File: config.mk
export PLATFORM = asap7
export DESIGN_NAME = punctured_conv_encoder_flat
export DESIGN_NICKNAME = d
export VERILOG_FILES = /design/src/rtl/conv_encoder_pkg.sv /design/src/rtl/punctured_conv_encoder_if.sv /design/src/rtl/conv_encoder_core.sv /design/src/rtl/punctured_conv_encoder.sv /design/src/flat_wrapper.sv
export SDC_FILE = /design/constraint.sdc
export NUM_CORES = 1
export LEC_CHECK = 0
export ABC_AREA = 1
export BUFFER_PORTS_ARGS = -buffer_cell BUFx2_ASAP7_75t_R
export CAP_MARGIN = 10
export CORE_MARGIN = 1.2
export CORE_UTILIZATION = 40
export CORNER = BC
export CTS_CLUSTER_DIAMETER = 10
export DETAILED_ROUTE_END_ITERATION = 12
export PLACE_DENSITY_LB_ADDON = 0.12
export SYNTH_ARGS = -nofsm -noshare
export SYNTH_HDL_FRONTEND = slang
export SYNTH_HIERARCHICAL = 1
export SYNTH_MINIMUM_KEEP_SIZE = 0
export SYNTH_SLANG_ARGS = --single-unit
export TNS_END_PERCENT = 50
File: constraint.sdc
# times in ps, capacitances in fF
create_clock -name Clock -period 210 [get_ports Clock]
set_input_delay 21 -clock Clock [delete_from_list [all_inputs] [get_ports Clock]]
set_output_delay 21 -clock Clock [all_outputs]
set_load 1 [all_outputs]
File: src/rtl/conv_encoder_pkg.sv
// Shared constants and helpers for the punctured convolutional encoder:
// default constraint length and generators, rate encodings, puncture periods
// and the per-phase keep pattern.
package conv_encoder_pkg;

    localparam int CONV_K = 7;
    localparam logic [CONV_K-1:0] CONV_G0 = 7'o133;
    localparam logic [CONV_K-1:0] CONV_G1 = 7'o171;

    typedef enum logic [1:0] {
        RATE_1_2     = 2'b00,
        RATE_2_3     = 2'b01,
        RATE_3_4     = 2'b10,
        RATE_1_2_ALT = 2'b11
    } rate_e;

    localparam logic [1:0] PERIOD_1_2 = 2'd1;
    localparam logic [1:0] PERIOD_2_3 = 2'd2;
    localparam logic [1:0] PERIOD_3_4 = 2'd3;

    typedef struct packed {
        logic keep_a;
        logic keep_b;
    } keep_t;

    // Number of input bits in one puncture period for a rate
    function automatic logic [1:0] rate_period(input rate_e rate);
        logic [1:0] period;
        case (rate)
            RATE_2_3: period = PERIOD_2_3;
            RATE_3_4: period = PERIOD_3_4;
            default:  period = PERIOD_1_2;
        endcase
        return period;
    endfunction

    // Which of A/B survive puncturing at a given phase of the period
    function automatic keep_t puncture_keep(input rate_e rate, input logic [1:0] phase);
        keep_t keep;
        keep = '{keep_a: 1'b1, keep_b: 1'b1};
        if (phase == 2'd1 && (rate == RATE_2_3 || rate == RATE_3_4)) begin
            keep = '{keep_a: 1'b1, keep_b: 1'b0};
        end else if (phase == 2'd2 && rate == RATE_3_4) begin
            keep = '{keep_a: 1'b0, keep_b: 1'b1};
        end
        return keep;
    endfunction

endpackage

File: src/rtl/punctured_conv_encoder_if.sv
// Streaming bus of the encoder: serial input bits in, serial coded bits out,
// each with its own valid/ready handshake.
interface punctured_conv_encoder_if;
    logic In_Bit;
    logic In_Valid;
    logic In_Ready;
    logic Out_Bit;
    logic Out_Valid;
    logic Out_Ready;

    // Data source and coded-bit sink side
    modport master (
        output In_Bit, In_Valid, Out_Ready,
        input  In_Ready, Out_Bit, Out_Valid
    );

    // Encoder side
    modport slave (
        input  In_Bit, In_Valid, Out_Ready,
        output In_Ready, Out_Bit, Out_Valid
    );
endinterface

File: src/rtl/conv_encoder_core.sv
// Convolutional encoder core: K-1 bit state register and the two parity
// outputs A/B. Generator MSB taps the current input, lower bits tap the
// state with the most recent past bit next to the MSB.
module conv_encoder_core
    import conv_encoder_pkg::*;
#(
    parameter int              K  = CONV_K,
    parameter logic [K-1:0]    G0 = CONV_G0,
    parameter logic [K-1:0]    G1 = CONV_G1
) (
    input  logic clk,
    input  logic rst_n,
    input  logic clear,
    input  logic shift_en,
    input  logic in_bit,
    output logic a_bit,
    output logic b_bit
);

    logic [K-2:0] state_reg;
    logic [K-2:0] state_next;
    logic [K-1:0] window;
    logic [K-1:0] taps_a;
    logic [K-1:0] taps_b;

    assign window = {in_bit, state_reg};

    generate
        for (genvar gi = 0; gi < K; gi++) begin : g_taps
            assign taps_a[gi] = G0[gi] & window[gi];
            assign taps_b[gi] = G1[gi] & window[gi];
        end
    endgenerate

    assign a_bit = ^taps_a;
    assign b_bit = ^taps_b;

    // Shift the accepted bit in at the top; packet boundary clears history
    always_comb begin
        state_next = state_reg;
        if (clear) begin
            state_next = '0;
        end else if (shift_en) begin
            state_next = {in_bit, state_reg[K-2:1]};
        end
    end

    // State register
    always_ff @(posedge clk or negedge rst_n) begin
        if (!rst_n) begin
            state_reg <= '0;
        end else begin
            state_reg <= state_next;
        end
    end

endmodule

File: src/rtl/punctured_conv_encoder.sv
// Punctured convolutional encoder top: puncturing, 2-entry pending buffer
// and the input/output handshakes around conv_encoder_core.
// Build option: define CONV_PUNCTURE_EN to support rates 2/3 and 3/4;
// without it the Rate input is ignored and the encoder runs at rate 1/2.
module punctured_conv_encoder
    import conv_encoder_pkg::*;
#(
    parameter int              K  = CONV_K,
    parameter logic [K-1:0]    G0 = CONV_G0,
    parameter logic [K-1:0]    G1 = CONV_G1
) (
    input  logic                     Clock,
    input  logic                     Reset,
    input  logic                     Init,
    input  logic [1:0]               Rate,
    punctured_conv_encoder_if.slave  bus
);

    logic       a_bit;
    logic       b_bit;
    logic       accept;
    logic       out_fire;
    keep_t      keep;
    logic [1:0] count_reg;
    logic [1:0] count_next;
    logic [1:0] buf_reg;      // [0] is the head shown on Out_Bit
    logic [1:0] buf_next;

    assign out_fire     = (count_reg != 2'd0) && bus.Out_Ready;
    assign bus.In_Ready = !Init && ((count_reg == 2'd0) || (count_reg == 2'd1 && out_fire));
    assign accept       = bus.In_Valid && bus.In_Ready;
    assign bus.Out_Valid = (count_reg != 2'd0);
    assign bus.Out_Bit   = buf_reg[0];

    conv_encoder_core #(
        .K  (K),
        .G0 (G0),
        .G1 (G1)
    ) u_core (
        .clk      (Clock),
        .rst_n    (Reset),
        .clear    (Init),
        .shift_en (accept),
        .in_bit   (bus.In_Bit),
        .a_bit    (a_bit),
        .b_bit    (b_bit)
    );

`ifdef CONV_PUNCTURE_EN
    logic [1:0] phase_reg;
    logic [1:0] phase_next;
    rate_e      rate_reg;
    rate_e      rate_next;
    rate_e      rate_eff;

    // A new rate is only picked up by the first bit of a period
    assign rate_eff = (phase_reg == 2'd0) ? rate_e'(Rate) : rate_reg;
    assign keep     = puncture_keep(rate_eff, phase_reg);

    // Advance the phase per accepted bit, wrapping at the period end
    always_comb begin
        phase_next = phase_reg;
        rate_next  = rate_reg;
        if (Init) begin
            phase_next = 2'd0;
            rate_next  = RATE_1_2;
        end else if (accept) begin
            rate_next  = rate_eff;
            phase_next = (phase_reg + 2'd1 == rate_period(rate_eff)) ? 2'd0 : phase_reg + 2'd1;
        end
    end

    // Phase counter and latched rate
    always_ff @(posedge Clock or negedge Reset) begin
        if (!Reset) begin
            phase_reg <= 2'd0;
            rate_reg  <= RATE_1_2;
        end else begin
            phase_reg <= phase_next;
            rate_reg  <= rate_next;
        end
    end
`else
    logic unused_rate;

    assign unused_rate = ^Rate;
    assign keep        = '{keep_a: 1'b1, keep_b: 1'b1};
`endif

    // Pop the head on an output transfer, then load the kept bits of an
    // accepted input (the buffer is always empty after the pop when that happens)
    always_comb begin
        count_next = count_reg;
        buf_next   = buf_reg;
        if (out_fire) begin
            count_next = count_reg - 2'd1;
            buf_next   = {1'b0, buf_reg[1]};
        end
        if (accept) begin
            if (keep.keep_a && keep.keep_b) begin
                buf_next   = {b_bit, a_bit};
                count_next = 2'd2;
            end else if (keep.keep_a) begin
                buf_next   = {1'b0, a_bit};
                count_next = 2'd1;
            end else begin
                buf_next   = {1'b0, b_bit};
                count_next = 2'd1;
            end
        end
        if (Init) begin
            buf_next   = 2'b00;
            count_next = 2'd0;
        end
    end

    // Pending buffer registers
    always_ff @(posedge Clock or negedge Reset) begin
        if (!Reset) begin
            count_reg <= 2'd0;
            buf_reg   <= 2'b00;
        end else begin
            count_reg <= count_next;
            buf_reg   <= buf_next;
        end
    end

endmodule
File: src/flat_wrapper.sv
// flat-port wrapper written by rule: the top's interface ports become plain ports
module punctured_conv_encoder_flat import conv_encoder_pkg::*;
#(
    parameter int              K  = CONV_K,
    parameter logic [K-1:0]    G0 = CONV_G0,
    parameter logic [K-1:0]    G1 = CONV_G1
)
  (Clock, Reset, Init, Rate, bus_In_Bit, bus_In_Valid, bus_Out_Ready, bus_In_Ready, bus_Out_Bit, bus_Out_Valid);
  punctured_conv_encoder_if bus_i ();
  input  logic Clock;
  input  logic Reset;
  input  logic Init;
  input  logic [1:0] Rate;
  input wire logic [$bits(bus_i.In_Bit)-1:0] bus_In_Bit;
  input wire logic [$bits(bus_i.In_Valid)-1:0] bus_In_Valid;
  input wire logic [$bits(bus_i.Out_Ready)-1:0] bus_Out_Ready;
  output wire logic [$bits(bus_i.In_Ready)-1:0] bus_In_Ready;
  output wire logic [$bits(bus_i.Out_Bit)-1:0] bus_Out_Bit;
  output wire logic [$bits(bus_i.Out_Valid)-1:0] bus_Out_Valid;
  assign bus_i.In_Bit = bus_In_Bit;
  assign bus_i.In_Valid = bus_In_Valid;
  assign bus_i.Out_Ready = bus_Out_Ready;
  assign bus_In_Ready = bus_i.In_Ready;
  assign bus_Out_Bit = bus_i.Out_Bit;
  assign bus_Out_Valid = bus_i.Out_Valid;
  punctured_conv_encoder #(.K(K), .G0(G0), .G1(G1)) u_core (.Clock(Clock), .Reset(Reset), .Init(Init), .Rate(Rate), .bus(bus_i));
endmodule
==> impl_metrics.env <==
export IMPL_core_area_um2=25.19
export IMPL_gp_congestion=0.4490
export IMPL_numCtsBuffers=3
export IMPL_yosysWarnings=34
export IMPL_synth_compound_area_frac=0.1864
export IMPL_post_cts_setup_buffers=0
export IMPL_status="finished, final reports clean"
export IMPL_worst_ep_arrival_time_ps=191
export IMPL_endpoint_kind="register"
export IMPL_layout_nets=114
export IMPL_syn_to_final_growth_pct=21.57
export IMPL_route_detailed_drc=0
export IMPL_slowest_delay_ps=58
export IMPL_fmax_mhz=5713
export IMPL_layout_setup_ws_ps=34.95
export IMPL_slew_viol_final=0
export IMPL_finalSetupViolations=0
export IMPL_final_core_util=0.5284
export IMPL_cts_max_level=1
export IMPL_cp_start_kind="register"
export IMPL_worstPathMaxFanout=5
export IMPL_synthXorXnorAreaFrac=0.06125
export IMPL_path_class="register to register"
export IMPL_synthesis_area_um2=10.95
export IMPL_ant_nets=0
export IMPL_hold_class="primary input to asynchronous set/reset pin"
export IMPL_syn_inst=83
export IMPL_cts_repair_resized=0
export IMPL_fin_crit_sh=0.8336
export IMPL_portBuffers=8
export IMPL_grt_pass1_wl_um=276
export IMPL_clkSinkCount=10
export IMPL_track_usage=0.03666
export IMPL_synth_comb_area_leader="simple AND/OR/NAND/NOR gates"
export IMPL_path_delay_family="flip-flops"
export IMPL_cap_violations=0
export IMPL_leakagePower_nw=6.594
export IMPL_grt_setup_unrepaired="false"
export IMPL_path_cells="XOR2x1 -> NAND2x1 -> AOI21x1 -> NOR2x2 -> INVx1 -> NOR3x1 -> AOI21x1 -> NOR2x2"
export IMPL_relSlewSlack=0.8543
export IMPL_layout_common_cells="12 x BUFx2, 11 x INVx1, 10 x DFFASRHQNx1, 10 x TIEHIx1"
export IMPL_worst_pin_slew_ps=46.63
export IMPL_die_w_um=7.632
export IMPL_slowest_stage="DFFASRHQNx1"
export IMPL_cts_root_buffer="BUFx2"
export IMPL_pre_cts_ws_ps=35.78
export IMPL_drtPass1Iterations=2
export IMPL_drt_iter0_drc=45
export IMPL_tns_ps=0
export IMPL_rows=18
export IMPL_drt_total_wl_um=151
export IMPL_cts_hold_buffers_added=1
export IMPL_vias_per_cell=4.793
export IMPL_period_needed_ps=175.1
export IMPL_crit_buf_inv=1
export IMPL_peakVddDrop_mv=4.215
export IMPL_dp_hpwl_um=130.6
export IMPL_fp_dieH_um=7.632
export IMPL_cts_tree="done"
export IMPL_layout_commonest_cell="BUFx2"
export IMPL_grt_overflow_total=0
export IMPL_clockBufferDepth=2
export IMPL_power_mw=0.1384
export IMPL_clk_pin_slew_ps=13
export IMPL_clk_latency_ps=28
export IMPL_yosysSeqAreaShare=0.3462
export IMPL_finalHoldViolations=0
export IMPL_n_antenna_cell=0
export IMPL_start_util=0.4346
export IMPL_num_vias=671
export IMPL_cp_required_ps=226
export IMPL_ys_types=17
export IMPL_fin_worst_skew_ps=1.684
export IMPL_io_pins=11
export IMPL_synth_adder_area_share=0
export IMPL_yosys_area_share_simple=0.3382
export IMPL_synth_seq_cells=10
export IMPL_wire_per_inst_um=1.079
export IMPL_grt_start_max_net_pins=11
export IMPL_grt_pass1_vias=662
export IMPL_largest_register_ffs=6
export IMPL_synth_avg_cell_area_um2=0.1319
export IMPL_power_density_nw_per_um2=10390
export IMPL_dieArea_um2=58.25
export IMPL_drive_gt1_frac=0.3077
-- worst reg2reg max path, stage delays in order, from the launching register on --
cell	delay (ps)
DFFASRHQNx1	58
XOR2x1	31
NAND2x1	15
AOI21x1	13
NOR2x2	8
INVx1	8
NOR3x1	11
AOI21x1	12
NOR2x2	8
-- final cells by class --
type / count / area (um2)
clock buffer: 3 / 0.2187
fill: 127 / 11.88
inverter: 14 / 0.6561
multi-input combinational: 57 / 6.415
sequential: 10 / 3.791
tap: 36 / 1.050
tie: 10 / 0.4374
timing repair buffer: 10 / 0.7436
-- per-layer routing --
metal  vias to the layer above  wire [um]  track usage
M1                         291          -            -
M2                         349         65      0.08570
M3                          23         67      0.06321
M4                           8          9      0.01905
M5                           0          8      0.01302
M6                           0          0            0
M7                           -          0            0
-- through the flow --
stage	hold WS, ps	instances	area (um2)
global placement	25.80	136	13.02
finish	2.474	140	13.31
CTS	2.533	140	13.31
global route	2.552	140	13.31
detailed placement	25.87	136	13.02
floorplan	4.097	91	11.30
-- cells by family (layout without fill, tap and decap cells) --
| group | count (synthesis) | in the layout |
|---|---|---|
| compound gates | 19 | 19 |
| xor+xnor | 4 | 4 |
| buf+inv | 14 | 27 |
| flops | 10 | 10 |
| other cells | 2 | 10 |
| simple gates | 34 | 34 |
-- Yosys cell counts --
master / count / area [um2]
XOR2x1: 2 / 0.3499
AOI211x1: 1 / 0.1750
AOI21x1: 6 / 0.6998
NAND2x1: 8 / 0.6998
NOR2x1: 4 / 0.3499
AO21x1: 8 / 0.6998
XNOR2x2: 2 / 0.3208
INVx2: 3 / 0.1750
NAND2x2: 4 / 0.5832
AND3x1: 6 / 0.5249
NOR3x1: 2 / 0.3208
DFFASRHQNx1: 10 / 3.791
AND2x2: 4 / 0.3499
INVx1: 11 / 0.4811
NOR2x2: 6 / 0.8748
OAI21x1: 4 / 0.4666
TIEHIx1: 2 / 0.08748
-- power breakdown --
part | leakage [nW] | switching, mW | internal (mW)
logic | 5.43 | 0.0287 | 0.0178
clock network | 0.130 | 0.0217 | 0.0192
registers | 1.03 | 0.00313 | 0.0479
-- final timing paths --
check                      slack [ps]  cells past startpoint                                     end                                    from
setup / recovery                   35                      8           u_core/buf_reg[0]$_DFFE_PN0P_  u_core/u_core/state_reg[3]$_DFFE_PN0P_
hold reg to reg                    40                      1           u_core/buf_reg[1]$_DFFE_PN0P_           u_core/buf_reg[1]$_DFFE_PN0P_
setup reg to reg                   35                      8           u_core/buf_reg[0]$_DFFE_PN0P_  u_core/u_core/state_reg[3]$_DFFE_PN0P_
max in group asynchronous         196                      2         u_core/count_reg[0]$_DFFE_PN0P_                                   Reset
hold / removal                      2                      2  u_core/u_core/state_reg[0]$_DFFE_PN0P_                                   Reset
min in group Clock                  9                      2         u_core/count_reg[1]$_DFFE_PN0P_                            bus_In_Valid
(Power assumes the default switching activity.)
